==> src/rtl/rr_arbiter_enc_pkg.sv <==
// Shared types and constants for the round-robin encoder-lane arbiter.
// State encoding, default sizing and the mod-N index increment used by the pointer update.
package arb_pkg;

    localparam int ARB_N_DEFAULT        = 8;
    localparam int ARB_MAX_HOLD_DEFAULT = 16;

    typedef logic [1:0] state_t;

    localparam state_t ST_IDLE = 2'd0;
    localparam state_t ST_BUSY = 2'd1;
    localparam state_t ST_TURN = 2'd2;

    // Wraps at n-1 back to 0, so a pointer built from it never reaches n.
    function automatic int inc_mod(input int v, input int n);
        return (v + 1 >= n) ? 0 : v + 1;
    endfunction

endpackage

==> src/rtl/rr_arbiter_enc_if.sv <==
// Request/grant bundle between the requesting blocks and the encoder-lane arbiter.
// Handshake: a requester holds req[i] high for as long as it wants the lane; it owns the lane
// while gnt[i] is high, and drops req[i] to release it. gnt_valid == |gnt, and gnt_idx names
// the owner whenever gnt_valid is high.
interface rr_arbiter_enc_if
    import arb_pkg::*;
#(
    parameter int N = ARB_N_DEFAULT
);
    localparam int IDX_W = $clog2(N);

    logic             en;
    logic [N-1:0]     req;
    logic [N-1:0]     gnt;
    logic [IDX_W-1:0] gnt_idx;
    logic             gnt_valid;
    logic             timeout;

    modport master (
        output en, req,
        input  gnt, gnt_idx, gnt_valid, timeout
    );

    modport slave (
        input  en, req,
        output gnt, gnt_idx, gnt_valid, timeout
    );

endinterface

==> src/rtl/rr_arbiter_enc_pick.sv <==
// Combinational round-robin search: first set req bit at or above ptr, wrapping at N-1 to 0.
// Produces a one-hot pick, its binary index and a found flag.
module rr_pick
    import arb_pkg::*;
#(
    parameter int N = ARB_N_DEFAULT,
    localparam int IDX_W = $clog2(N)
) (
    input  logic [N-1:0]     req,
    input  logic [IDX_W-1:0] ptr,
    output logic [N-1:0]     onehot,
    output logic [IDX_W-1:0] idx,
    output logic             found
);

    int               pos;
    logic [IDX_W-1:0] cand;

    always_comb begin
        onehot = '0;
        idx    = '0;
        found  = 1'b0;
        pos    = 0;
        cand   = '0;
        for (int i = 0; i < N; i++) begin
            pos  = (int'(ptr) + i) % N;
            cand = IDX_W'(pos);
            if (!found && req[cand]) begin
                found        = 1'b1;
                onehot[cand] = 1'b1;
                idx          = cand;
            end
        end
    end

endmodule

==> src/rtl/rr_arbiter_enc.sv <==
// Round-robin arbiter for a shared encoder/decoder lane: registered one-hot grant plus index,
// held until released. Optional forced release after MAX_HOLD cycles under ARB_TIMEOUT_EN.
module rr_arbiter_enc
    import arb_pkg::*;
#(
    parameter int N = ARB_N_DEFAULT
`ifdef ARB_TIMEOUT_EN
    , parameter int MAX_HOLD = ARB_MAX_HOLD_DEFAULT
`endif
) (
    input  logic              clk,
    input  logic              rst_n,
    rr_arbiter_enc_if.slave   bus,
    output state_t            dbg_state
);

    localparam int IDX_W = $clog2(N);

    state_t           state;
    logic [IDX_W-1:0] ptr;
    logic [N-1:0]     pick_onehot;
    logic [IDX_W-1:0] pick_idx;
    logic             pick_found;
    logic             take;
    logic             owner_req;
    logic             release_now;

    rr_pick #(.N(N)) u_pick (
        .req    (bus.req),
        .ptr    (ptr),
        .onehot (pick_onehot),
        .idx    (pick_idx),
        .found  (pick_found)
    );

    assign take      = bus.en && pick_found;
    assign owner_req = bus.req[bus.gnt_idx];
    assign dbg_state = state;

`ifdef ARB_TIMEOUT_EN
    localparam int HOLD_W = $clog2(MAX_HOLD + 1);

    logic [HOLD_W-1:0] hold_cnt;
    logic              forced;

    // hold_cnt counts BUSY edges already survived, so the edge ending cycle MAX_HOLD sees MAX_HOLD-1.
    assign forced      = owner_req && (hold_cnt == HOLD_W'(MAX_HOLD - 1));
    assign release_now = !owner_req || forced;
`else
    assign release_now = !owner_req;
    assign bus.timeout = 1'b0;
`endif

    always_ff @(posedge clk or negedge rst_n) begin
        if (!rst_n) begin
            state         <= ST_IDLE;
            ptr           <= '0;
            bus.gnt       <= '0;
            bus.gnt_idx   <= '0;
            bus.gnt_valid <= 1'b0;
`ifdef ARB_TIMEOUT_EN
            hold_cnt      <= '0;
            bus.timeout   <= 1'b0;
`endif
        end else begin
`ifdef ARB_TIMEOUT_EN
            bus.timeout <= 1'b0;
`endif
            case (state)
                // TURN is the single dead cycle after a release; its closing edge arbitrates
                // exactly like IDLE, using the already-advanced pointer.
                ST_IDLE, ST_TURN: begin
                    if (take) begin
                        bus.gnt       <= pick_onehot;
                        bus.gnt_idx   <= pick_idx;
                        bus.gnt_valid <= 1'b1;
                        state         <= ST_BUSY;
`ifdef ARB_TIMEOUT_EN
                        hold_cnt      <= '0;
`endif
                    end else begin
                        state <= ST_IDLE;
                    end
                end
                ST_BUSY: begin
                    if (release_now) begin
                        bus.gnt       <= '0;
                        bus.gnt_valid <= 1'b0;
                        ptr           <= IDX_W'(inc_mod(int'(bus.gnt_idx), N));
                        state         <= ST_TURN;
`ifdef ARB_TIMEOUT_EN
                        bus.timeout   <= forced;
`endif
                    end
`ifdef ARB_TIMEOUT_EN
                    if (!release_now) hold_cnt <= hold_cnt + HOLD_W'(1);
`endif
                end
                default: state <= ST_IDLE;
            endcase
        end
    end

endmodule

==> src/flat_wrapper.sv <==
// flat-port wrapper written by rule: the top's interface ports become plain ports
module rr_arbiter_enc_flat import arb_pkg::*;
#(
    parameter int N = ARB_N_DEFAULT

)
  (clk, rst_n, dbg_state, bus_en, bus_req, bus_gnt, bus_gnt_idx, bus_gnt_valid, bus_timeout);
  rr_arbiter_enc_if #(.N(N)) bus_i ();
  input  logic clk;
  input  logic rst_n;
  output state_t dbg_state;
  input wire logic [$bits(bus_i.en)-1:0] bus_en;
  input wire logic [$bits(bus_i.req)-1:0] bus_req;
  output wire logic [$bits(bus_i.gnt)-1:0] bus_gnt;
  output wire logic [$bits(bus_i.gnt_idx)-1:0] bus_gnt_idx;
  output wire logic [$bits(bus_i.gnt_valid)-1:0] bus_gnt_valid;
  output wire logic [$bits(bus_i.timeout)-1:0] bus_timeout;
  assign bus_i.en = bus_en;
  assign bus_i.req = bus_req;
  assign bus_gnt = bus_i.gnt;
  assign bus_gnt_idx = bus_i.gnt_idx;
  assign bus_gnt_valid = bus_i.gnt_valid;
  assign bus_timeout = bus_i.timeout;
  rr_arbiter_enc #(.N(N)) u_core (.clk(clk), .rst_n(rst_n), .bus(bus_i), .dbg_state(dbg_state));
endmodule
==> config.mk <==
export PLATFORM = ihp-sg13g2
export DESIGN_NAME = rr_arbiter_enc_flat
export DESIGN_NICKNAME = d
export VERILOG_FILES = /design/src/rtl/rr_arbiter_enc_pkg.sv /design/src/rtl/rr_arbiter_enc_if.sv /design/src/rtl/rr_arbiter_enc_pick.sv /design/src/rtl/rr_arbiter_enc.sv /design/src/flat_wrapper.sv
export SDC_FILE = /design/constraint.sdc
export NUM_CORES = 1
export LEC_CHECK = 0
export BUFFER_PORTS_ARGS = -buffer_cell sg13g2_buf_4
export CELL_PAD_IN_SITES_DETAIL_PLACEMENT = 0
export CELL_PAD_IN_SITES_GLOBAL_PLACEMENT = 1
export CORE_UTILIZATION = 50
export DETAILED_ROUTE_END_ITERATION = 6
export PLACE_DENSITY_LB_ADDON = 0.1
export SYNTH_ARGS = -nofsm -noshare
export SYNTH_HDL_FRONTEND = slang
export SYNTH_SLANG_ARGS = --single-unit
==> constraint.sdc <==
create_clock -name clk -period 2.8 [get_ports clk]
set_input_delay 0.42 -clock clk [delete_from_list [all_inputs] [get_ports clk]]
set_output_delay 0.42 -clock clk [all_outputs]
set_load 0.02 [all_outputs]
==> summary.md, run 1 <==
| Metric | Value |
|---|---|
| Status | complete, no violations |
| Minimum period implied by the final worst setup slack | 2.37 ns |
| Initial standard-cell utilization of the core | between 50% and 60% |
| Area fraction in and, or, nand and nor cells after synthesis | between 30% and 40% |
| Peak-usage layer in the global routing report | Metal2 |
| Sequential element share of the synthesized area | about 22% |
| DIE WIDTH | ~120 um |
| Grt Metal4 use | 0.322% |
| Number of pins exceeding their max-slew limit in the final report | 0 |
| Routed wl Metal4 | approximately 540 um |
| Wire length of the first global-routing pass | 14300 um |
| TritonCTS Sinks | 17 |
| Maximum number of buffers from clock root to sink | 2 |
| Final estimated routing congestion in global placement | around 0.54 |
| Number of search-and-repair iterations in the first detailed-routing pass | 4 |
| Ratio of final minimum period to clock period | 84.8% |
| Net Sw Power | between 0.0009 and 0.001 W |
| Post-Route Skew | 0.00244 ns |
| Port bufs | 24 |
| Total Routed Length | around 9000 um |
| Compound-Gate Fraction of Synth Area | ~17% |
| Logic gate share of total power | between 60% and 70% |
| Per-cell routed wire length | 28.8 um |
| Fraction of layout instances using a drive strength above 1 | 12.5% |
| Total congestion overflow after global routing | 0 |
| Seq pwr share | a little over a quarter |
| Worst Setup End Kind | flip-flop |
| Site Rows | 22 |
| Start-to-end type of the worst setup path | flip-flop to flip-flop |
| Die boundary height | 122 um |
| Capture instance of the worst register-to-register path | u_core.bus.gnt_idx[2] |
| Latest clock arrival within the worst-skew pair | roughly 0.19 ns |
| Critical path data required time | roughly 2.9 ns |
| Detailed-placement wirelength estimate | 7150 um |
| Type of the most critical hold path | flip-flop to flip-flop |
| Worst slew margin relative to its limit | 80.4% |
| Total negative setup slack | 0 ns |
| Post-Route Hold Slack | between 0.3 and 0.4 ns |
| Final antenna-violating net count | 0 |
| Fraction of synthesized area in multiplexers | about a fifth |
| Post-synthesis xor/xnor area fraction | under 10% |
| Total standard cell area after synthesis | between 3000 and 4000 um^2 |
| Switching part of the total | a little over two fifths |
| Top-level I/O count | 26 |
| Count of max-cap constraint violations | 0 |
| Mean post-synth cell area | between 10 and 15 um^2 |
| Total die area | ~15000 um^2 |
| Level count of the clock H-tree | 2 |
| Critical Path Sink | u_core.bus.gnt_idx[2] |
| Number of hold violations in the final report | 0 |
| Clk network pwr share | ~6.0% |
| Final Non-Filler Cells | 311 |
| Final total power | roughly 0.0021 W |
| Global routing Metal2 resource utilization | approximately a fifth |
| Combinational family with the most area after synthesis | simple AND/OR/NAND/NOR gates |
| Synth warnings | 1 |
| R2R cell count | 11 |
| CTS hold repair buffers | 0 |
| Peak supply drop | 3.03 mV |
| Leakage dissipation | slightly above 200 nW |
| Utilization after layout | about 59% |
| Clock Pin Slew Worst Setup and Hold Paths | 0.04 ns |
| GR Util Metal3 | between 10% and 20% |
| Worst reg2reg startpoint | u_core.ptr[0] |
| Vias in the first global route | about 2300 |
| RSZ-0062 raised after global routing | false |
| Number of instances in the synthesized netlist | roughly 270 |
| Overall via count from detail_route | 2264 |
| Maximum number of pins on one net before global-route repair | 9 |
| Well Taps | 0 |
| Highest achievable clock rate | about 420 MHz |
| Metal2 WL | 4220 um |
| Launching element type of the critical path | flip-flop |
| Syn-to-layout area delta | 12.4% |
| Setup violations, final | 0 |
| Cells after DPL | 303 |
| Clock tree root buffer cell | buf_4 |
| HP Start | u_core.bus.gnt_valid |
| Power Density | just over 500 nW/um^2 |
| Residual DRC count | 0 |
| Slack of the worst reg-to-reg path | between 0.4 and 0.5 ns |
| Cell variety after synth | 34 |
| Internal Dissipation | roughly 0.0012 W |
| Number of storage elements in the synthesis netlist | 17 |
| Tot GR Track Use | around 8.6% |
| Startpoint of the most critical setup path | u_core.ptr[0] |
| Avg Vias per Cell | 7.28 |
| Max-fanout violation count | 0 |
| Post-CTS setup buffers | 0 |
| Maximum net fanout on the critical path | 8 |
| Metal3 wirelength from detailed routing | between 4000 and 5000 um |
| Post-synthesis net count | 277 |
| Number of instances resized during post-cts repair | 0 |
| Worst-Margin Slew | roughly 0.5 ns |
| Final net count | ~320 |
| Clock tree from TritonCTS | done |
| Antenna cell count | 0 |
| Placeable core area | slightly above 7000 um^2 |
| Arrival time of the worst setup path | roughly 2.4 ns |
| Total CTS buffers | 5 |
| Number of antenna violations at the first check in global routing | 0 |
| DRC violation total after the first TritonRoute iteration | about 200 |
stage by stage:
| step | area (um^2) | setup WS, ns |
|---|---|---|
| after floorplan | 3760 | 0.928 |
| after global placement | 4140 | 0.490 |
| after detailed placement | 4140 | 0.387 |
| after CTS | 4230 | 0.454 |
| after global routing | 4230 | 0.200 |
| final | 4230 | 0.427 |
layout by cell type, fill, tap and decap left out, drive strengths merged, types with 9 or more instances in the layout:
cell type  instances
a21oi             10
a221oi            10
a22oi              9
and2              14
buf               62
dfrbpq            17
inv               11
mux2              26
nand2             14
nand3              9
nand3b             9
nor2              23
nor2b             14
nor3              11
nor4              10
o21ai             23
final cells by class:
cell class | count | area, um^2
inverters | 8 | 45.4
tie cells | 1 | 7.26
fillers | 413 | 2960
clock buffers | 5 | 72.6
repair buffers | 57 | 590
flip-flops and latches | 17 | 833
clock inverters | 3 | 16.3
multi-input cells | 220 | 2660
synth_stat cells:
| cell type | n | area share, % |
|---|---|---|
| nor2b_1 | 14 | 3.4 |
| nand3_1 | 9 | 2.2 |
| or4_1 | 3 | 1.2 |
| mux2_2 | 2 | 1.1 |
| inv_1 | 7 | 1.0 |
| xor2_1 | 2 | 0.77 |
| nor4_1 | 5 | 1.4 |
| nor2_1 | 23 | 4.4 |
| a22oi_1 | 9 | 2.6 |
| and3_2 | 1 | 0.34 |
| dfrbpq_1 | 17 | 22 |
| nand4_1 | 4 | 1.2 |
| inv_2 | 1 | 0.19 |
| o21ai_1 | 23 | 5.6 |
| buf_8 | 1 | 0.63 |
| or3_1 | 1 | 0.34 |
| a21o_1 | 7 | 2.4 |
| a221oi_1 | 10 | 3.9 |
| and3_1 | 2 | 0.68 |
| mux2_1 | 24 | 12 |
| a21oi_1 | 10 | 2.4 |
| nand3b_1 | 9 | 3.0 |
| buf_1 | 11 | 2.1 |
| and2_1 | 14 | 3.4 |
| and4_1 | 1 | 0.39 |
| nand2_1 | 14 | 2.7 |
| tielo | 1 | 0.19 |
| buf_16 | 1 | 1.2 |
| nand2b_1 | 8 | 1.9 |
| buf_2 | 7 | 1.7 |
| nor4_2 | 5 | 2.9 |
| nor3_1 | 11 | 2.7 |
| mux4_1 | 8 | 8.1 |
| xnor2_1 | 1 | 0.39 |
routing by layer:
| layer | part of all wire [%] | vias up |
|---|---|---|
| Metal5 | 0.30 | - |
| Metal3 | 47 | 116 |
| Metal4 | 6.0 | 5 |
| Metal1 | - | 1091 |
| Metal2 | 47 | 1052 |
worst max-delay path, stage by stage (launching register included):
cell and delay [ns]:
dfrbpq_1 0.27, buf_1 0.21, buf_2 0.16, mux2_1 0.17, nor4_1 0.19, nor4_2 0.18
nor4_2 0.28, a21o_1 0.29, buf_1 0.21, buf_1 0.16, nand2_1 0.07, o21ai_1 0.04
cell families after synthesis:
family,count (synthesis)
flops,17
xor+xnor,3
compound gates,59
other cells,1
simple gates,124
mux,34
buf+inv,28
sequential cells by signal (all words and copies together) (netlist names):
register / cells
u_core.bus.gnt_idx: 3
u_core.dbg_state: 2
u_core.bus.gnt_valid: 1
u_core.ptr: 3
u_core.bus.gnt: 8
power groups by stage:
stage	Clock, W	Combinational, W	Sequential, W
after detailed placement	0	0.00141	0.000562
after floorplan	0	0.00103	0.000577
after global placement	0	0.00143	0.000560
after CTS	0.000130	0.00142	0.000558
final	0.000128	0.00145	0.000557
after global routing	0.000141	0.00156	0.000570
how the worst min path moves through the flow:
stage	end	slack, ns	cells after the start
final	u_core.bus.gnt_valid	0.31	2
after global routing	u_core.bus.gnt_valid	0.34	2
after CTS	u_core.bus.gnt_valid	0.31	2
after detailed placement	u_core.bus.gnt_valid	0.30	2
after global placement	u_core.bus.gnt[4]	0.30	2
after floorplan	u_core.bus.gnt[4]	0.33	2
No activity file was read; power rests on OpenSTA's default activity.
==> run 2, diff against run 1 <==
CORE_UTILIZATION = 43   (was 50)
clock period = 2 ns   (was 2.8 ns; I/O delays follow)
==> summary.md, run 2 (synthesized netlist as in run 1, its figures left out) <==
| Metric | Value |
|---|---|
| Status | complete, no violations |
| # fillers | 519 (+26%) |
| Number of pins exceeding their max-slew limit in the final report | 0 (unchanged) |
| Start-to-end type of the worst setup path | flip-flop to flip-flop |
| Antenna cell count | 0 (unchanged) |
| DRC violation total after the first TritonRoute iteration | 199 (-1.0%) |
| Total die area | 16500 um^2 (+11%) |
| Maximum number of pins on one net before global-route repair | 9 (unchanged) |
| Metal2 WL | 4760 um (+13%) |
| Largest register by flop count | u_core.bus.gnt |
| Leading registers by flop count | u_core.bus.gnt (8), u_core.bus.gnt_idx (3), u_core.ptr (3) |
| Setup violations, final | 0 (unchanged) |
| Wire length of the first global-routing pass | 14500 um (+1.4%) |
| RSZ-0062 raised after global routing | false |
| Final Non-Filler Cells | 338 (+8.7%) |
| Latest clock arrival within the worst-skew pair | 0.19 ns (about the same) |
| Total area of multi-input combinational cells | 2670 um^2 (+0.41%) |
| Highest-count cells in the layout ignoring fill and taps | buf_1, buf_4, mux2_1 |
| Final estimated routing congestion in global placement | 0.471 (-13%) |
| Total negative setup slack | 0 ns (unchanged) |
| Leakage dissipation | 268 nW (+32%) |
| Site Rows | 24 (+9.1%) |
| Detailed-placement wirelength estimate | 7590 um (+6.1%) |
| Clock Pin Slew Worst Setup and Hold Paths | 0.04 ns (about the same) |
| Minimum period implied by the final worst setup slack | 1.89 ns (-0.479 ns) |
| Peak supply drop | 4.21 mV (+39%) |
| Avg Vias per Cell | 6.68 (-8.2%) |
| Cells after DPL | 329 (+8.6%) |
| Top-level I/O count | 26 (unchanged) |
| Level count of the clock H-tree | 2 (unchanged) |
| Leading cell type in the layout, fill and taps excluded | buf_1 |
| Overall via count from detail_route | 2259 (-0.22%) |
| Crit path cell chain | buf_8 > mux2_1 > mux4_1 > or4_1 > nor4_2 > buf_1 > a21oi_1 > and2_1 > a221oi_1 > a21o_1 |
| Register area | 833 um^2 (unchanged) |
| Number of antenna violations at the first check in global routing | 0 (unchanged) |
| Fraction of layout instances using a drive strength above 1 | 14.5% (+2.0 points) |
| Total Routed Length | 9180 um (+2.4%) |
| Well Taps | 0 (unchanged) |
| Port bufs | 24 (unchanged) |
| TritonCTS Sinks | 17 (unchanged) |
| Clock tree from TritonCTS | done |
| Final net count | 348 (+8.4%) |
| Number of flip-flops under the largest register name | 8 (unchanged) |
| Metal3 wirelength from detailed routing | 4190 um (+0.12%) |
| Final antenna-violating net count | 0 (unchanged) |
| Maximum number of buffers from clock root to sink | 2 (unchanged) |
| Maximum net fanout on the critical path | 8 (unchanged) |
| Post-Route Hold Slack | 0.294 ns (-0.0157 ns) |
| Routed wl Metal4 | 231 um (-57%) |
| Placeable core area | 8450 um^2 (+18%) |
| Total CTS buffers | 5 (unchanged) |
| Worst-Margin Slew | 0.326 ns (-0.165 ns) |
| Syn-to-layout area delta | 19.1% |
| Number of search-and-repair iterations in the first detailed-routing pass | 4 (unchanged) |
| Crit path max-delay cell type | nor4_2 |
| Per-cell routed wire length | 27.2 um (-5.7%) |
| Initial standard-cell utilization of the core | 44.5% (-7.8 points) |
| Count of max-cap constraint violations | 0 (unchanged) |
| DIE WIDTH | 129 um (+5.6%) |
| Tot GR Track Use | 7.85% (-0.73 points) |
| Die boundary height | 129 um (+5.6%) |
| Vias in the first global route | 2256 (-0.13%) |
| Worst Setup End Kind | flip-flop |
| Total congestion overflow after global routing | 0 (unchanged) |
| Max-fanout violation count | 0 (unchanged) |
| Critical path data required time | 2.07 ns (-0.79 ns) |
| Max stage delay on crit path | 0.25 ns (-0.04 ns) |
| Arrival time of the worst setup path | 1.97 ns (-0.46 ns) |
| Power Density | 693 nW/um^2 (+37%) |
| Clock tree root buffer cell | buf_4 |
| Residual DRC count | 0 (unchanged) |
| Ratio of final minimum period to clock period | 94.7% (+10 points) |
| Launching element type of the critical path | flip-flop |
| Worst slew margin relative to its limit | 87.0% (+6.6 points) |
| Post-Route Skew | 0.00315 ns (+0.000714 ns) |
| Number of hold violations in the final report | 0 (unchanged) |
| Type of the most critical hold path | primary input to asynchronous set/reset pin |
| Highest achievable clock rate | 528 MHz (+25%) |
[run 2: cell types whose count changed in the layout (fill, tap and decap cells not counted), sizes merged]
cell and delta:
buf +27
[run 2: path summary, 6_finish.rpt]
kind / startpoint / endpoint / depth (start not counted) / slack [ns]
worst min-delay path: rst_n / u_core.dbg_state[1] / 1 / 0.29
max in group asynchronous: rst_n / u_core.bus.gnt[7] / 2 / 1.42
worst min register to register: u_core.bus.gnt[4] / u_core.bus.gnt[4] / 2 / 0.30
worst max register to register: u_core.ptr[0] / u_core.bus.gnt_idx[1] / 10 / 0.11
min in group clk: u_core.bus.gnt[4] / u_core.bus.gnt[4] / 2 / 0.30
worst max-delay path: u_core.ptr[0] / u_core.bus.gnt_idx[1] / 10 / 0.11
[run 2: timing repair]
item                       CTS  global route
resized for setup            0             3
hold buffers                 0             0
setup endpoints to repair    0             5
setup buffers                0             1
[run 2: critical path: cells and delay by family, from the launching register on]
kind | cells | cell delay [ns]
flip-flops | 1 | 0.21
AO/OA/AOI/OAI | 3 | 0.33
multiplexers | 2 | 0.47
buffers and inverters | 2 | 0.25
AND/OR/NAND/NOR | 3 | 0.52
[run 2: layout make-up]
class,instances,area share [%]
tie,1,0.162
timing repair buffer,84,18.6
inverter,8,1.01
multi-input combinational,220,59.7
clock inverter,3,0.365
clock buffer,5,1.62
sequential,17,18.6
[run 2: per-layer routing]
layer	vias to the layer above	track usage [%]	part of all wire, %
Metal2	1060	19.9	52
Metal3	46	12.4	46
Metal4	0	0	2.5
Metal5	-	0	0
Metal1	1153	-	-
[run 2: power breakdown]
group,switching (W),internal [W]
combinational,0.00113,0.00103
sequential,0.0000921,0.000673
clock,0.0000793,0.0000961
total,0.00130,0.00180
[run 2: per-stage QoR]
step                instance area [um^2]  utilization, %  total power [W]  worst slack, ns
global route                        4480            53.0          0.00333          0.00176
detailed placement                  4370            51.7          0.00291            0.136
floorplan                           3760               -          0.00225            0.248
global placement                    4370            51.7          0.00290            0.115
CTS                                 4460            52.7          0.00309            0.102
finish                              4480            53.0          0.00310            0.105
==> run 3, diff against run 2 <==
==> constraint.sdc (replaced) <==
create_clock -name clk -period 2 [get_ports clk]
set_input_delay 0.1 -clock clk [delete_from_list [all_inputs] [get_ports clk]]
set_output_delay 0.1 -clock clk [all_outputs]
set_load 0.02 [all_outputs]
==> summary.md, run 3 (synthesized netlist as in run 1, its figures left out) <==
| Metric | Value |
|---|---|
| Critical path data required time | 2.08 ns (about the same) |
| Wire length of the first global-routing pass | 14800 um (+1.6%) |
| Number of pins exceeding their max-slew limit in the final report | 0 (unchanged) |
| Highest achievable clock rate | 534 MHz (+1.2%) |
| DRC violation total after the first TritonRoute iteration | 182 (-8.5%) |
| Port bufs | 24 (unchanged) |
| Peak supply drop | 5.62 mV (+34%) |
| Site Rows | 24 (unchanged) |
| Top-level I/O count | 26 (unchanged) |
| Start-to-end type of the worst setup path | flip-flop to flip-flop |
| Leading registers by flop count | u_core.bus.gnt (8), u_core.bus.gnt_idx (3), u_core.ptr (3) |
| Well Taps | 0 (unchanged) |
| Worst slew margin relative to its limit | 86.7% (-0.29 points) |
| Crit path max-delay cell type | dfrbpq_2 |
| Detailed-placement wirelength estimate | 7520 um (-0.87%) |
| Arrival time of the worst setup path | 1.95 ns (-0.02 ns) |
| Metal3 wirelength from detailed routing | 4280 um (+2.3%) |
| Number of search-and-repair iterations in the first detailed-routing pass | 4 (unchanged) |
| Avg Vias per Cell | 6.68 (about the same) |
| Worst-Margin Slew | 0.333 ns (+0.00723 ns) |
| Post-Route Skew | 0.0106 ns (+0.00745 ns) |
| Crit path cell chain | buf_8 > mux2_2 > mux4_1 > or4_1 > nor4_2 > buf_2 > a21oi_1 > and2_1 > a221oi_1 > a21o_1 |
| Clock tree root buffer cell | buf_4 |
| Worst Setup End Kind | flip-flop |
| Clock Pin Slew Worst Setup and Hold Paths | 0.05 ns (about the same) |
| Vias in the first global route | 2253 (-0.13%) |
| Syn-to-layout area delta | 19.2% (about the same) |
| Max stage delay on crit path | 0.24 ns (about the same) |
| CTS hold repair buffers | 0 (unchanged) |
| Power Density | 690 nW/um^2 (-0.41%) |
| Latest clock arrival within the worst-skew pair | 0.19 ns (about the same) |
| Clock tree from TritonCTS | done |
| Max-fanout violation count | 0 (unchanged) |
| RSZ-0062 raised after global routing | false |
| Placeable core area | 8450 um^2 (unchanged) |
| Leakage dissipation | 264 nW (-1.3%) |
| Die boundary height | 129 um (unchanged) |
| Final estimated routing congestion in global placement | 0.486 (+3.3%) |
| Status | complete, no violations |
| Residual DRC count | 0 (unchanged) |
| Utilization after layout | 53.0% (about the same) |
| Count of max-cap constraint violations | 0 (unchanged) |
| Per-cell routed wire length | 27.6 um (+1.5%) |
| Number of hold violations in the final report | 0 (unchanged) |
| Total CTS buffers | 5 (unchanged) |
| Total die area | 16500 um^2 (unchanged) |
| Final net count | 346 (-0.57%) |
| Overall via count from detail_route | 2245 (-0.62%) |
| Routed wl Metal4 | 342 um (+48%) |
| Antenna cell count | 0 (unchanged) |
| Tot GR Track Use | 8.10% (+0.24 points) |
| Total negative setup slack | 0 ns (unchanged) |
| Standard cell area after detailed placement | 4320 um^2 (-1.2%) |
| Level count of the clock H-tree | 2 (unchanged) |
| Leading cell type in the layout, fill and taps excluded | buf_1 |
| DIE WIDTH | 129 um (unchanged) |
| Type of the most critical hold path | primary input to asynchronous set/reset pin |
| Design Area, Final | 4480 um^2 (about the same) |
| Maximum number of buffers from clock root to sink | 2 (unchanged) |
| Largest register by flop count | u_core.bus.gnt |
| Total congestion overflow after global routing | 0 (unchanged) |
| Number of antenna violations at the first check in global routing | 0 (unchanged) |
| Minimum period implied by the final worst setup slack | 1.87 ns (-0.0223 ns) |
| Launching element type of the critical path | flip-flop |
| Ratio of final minimum period to clock period | 93.6% (-1.1 points) |
| Initial standard-cell utilization of the core | 44.5% (unchanged) |
| Maximum number of pins on one net before global-route repair | 9 (unchanged) |
| Setup violations, final | 0 (unchanged) |
| Highest-count cells in the layout ignoring fill and taps | buf_1, buf_4, nor2_1, o21ai_1, mux2_1 |
| Total Routed Length | 9270 um (+0.94%) |
| Maximum net fanout on the critical path | 7 (-1) |
| Metal2 WL | 4640 um (-2.6%) |
| TritonCTS Sinks | 17 (unchanged) |
| Fraction of layout instances using a drive strength above 1 | 15.5% (+0.98 points) |
| Number of flip-flops under the largest register name | 8 (unchanged) |
| Final antenna-violating net count | 0 (unchanged) |
==> run 3: timing repair <==
action / CTS / global route
setup endpoints to repair: 0 / 13
hold endpoints to repair: 0 / 0
setup buffers: 0 / 4
gates resized for setup: 0 / 9
==> run 3: final cells by class <==
class / instances / area [um^2]
Tie cell: 1 / 7.26
Clock inverter: 3 / 16.3
Fill cell: 540 / 3970
Multi-Input combinational cell: 220 / 2680
Sequential cell: 17 / 835
Clock buffer: 5 / 72.6
Inverter: 8 / 45.4
Timing Repair Buffer: 82 / 820
==> run 3: worst paths after layout <==
kind,start,endpoint,slack (ns),cells after the start
setup / recovery,u_core.ptr[0],u_core.bus.gnt_idx[1],0.13,10
hold / removal,rst_n,u_core.dbg_state[0],0.09,1
setup reg to reg,u_core.ptr[0],u_core.bus.gnt_idx[1],0.13,10
hold reg to reg,u_core.bus.gnt[6],u_core.bus.gnt[6],0.30,2
max in group asynchronous,rst_n,u_core.ptr[2],1.62,2
min in group clk,bus_req[5],u_core.bus.gnt[5],0.21,3
==> run 3: where the power goes <==
part / internal [W] / switching [W]
clock: 0.0000965 / 0.0000919
sequential: 0.000674 / 0.000105
combinational: 0.00102 / 0.00111
==> run 3: worst max-delay path, delay by kind of cell, from the launching register on <==
family / cells / cell delay, ns
buffers and inverters: 2 / 0.25
and+or+nand+nor: 3 / 0.52
AOI/OAI and AO/OA: 3 / 0.32
muxes: 2 / 0.43
DFF: 1 / 0.24
==> run 3: metal layers <==
layer	vias to the layer above	GRT usage (%)	share of wire, %
Metal2	1039	20.5	50
Metal5	-	0	0
Metal4	0	0	3.7
Metal1	1148	-	-
Metal3	58	12.7	46
==> run 3: stage by stage <==
| step | worst slack [ns] | std cells | power, W | hold WS [ns] |
|---|---|---|---|---|
| finish | 0.128 | 336 | 0.00309 | 0.0949 |
| global route | 0.0119 | 336 | 0.00333 | 0.0794 |
| CTS | 0.0443 | 332 | 0.00305 | 0.0858 |
| detailed placement | 0.0738 | 324 | 0.00285 | 0.284 |
| global placement | 0.0902 | 324 | 0.00285 | 0.285 |
| floorplan | 0.301 | 266 | 0.00225 | 0.197 |
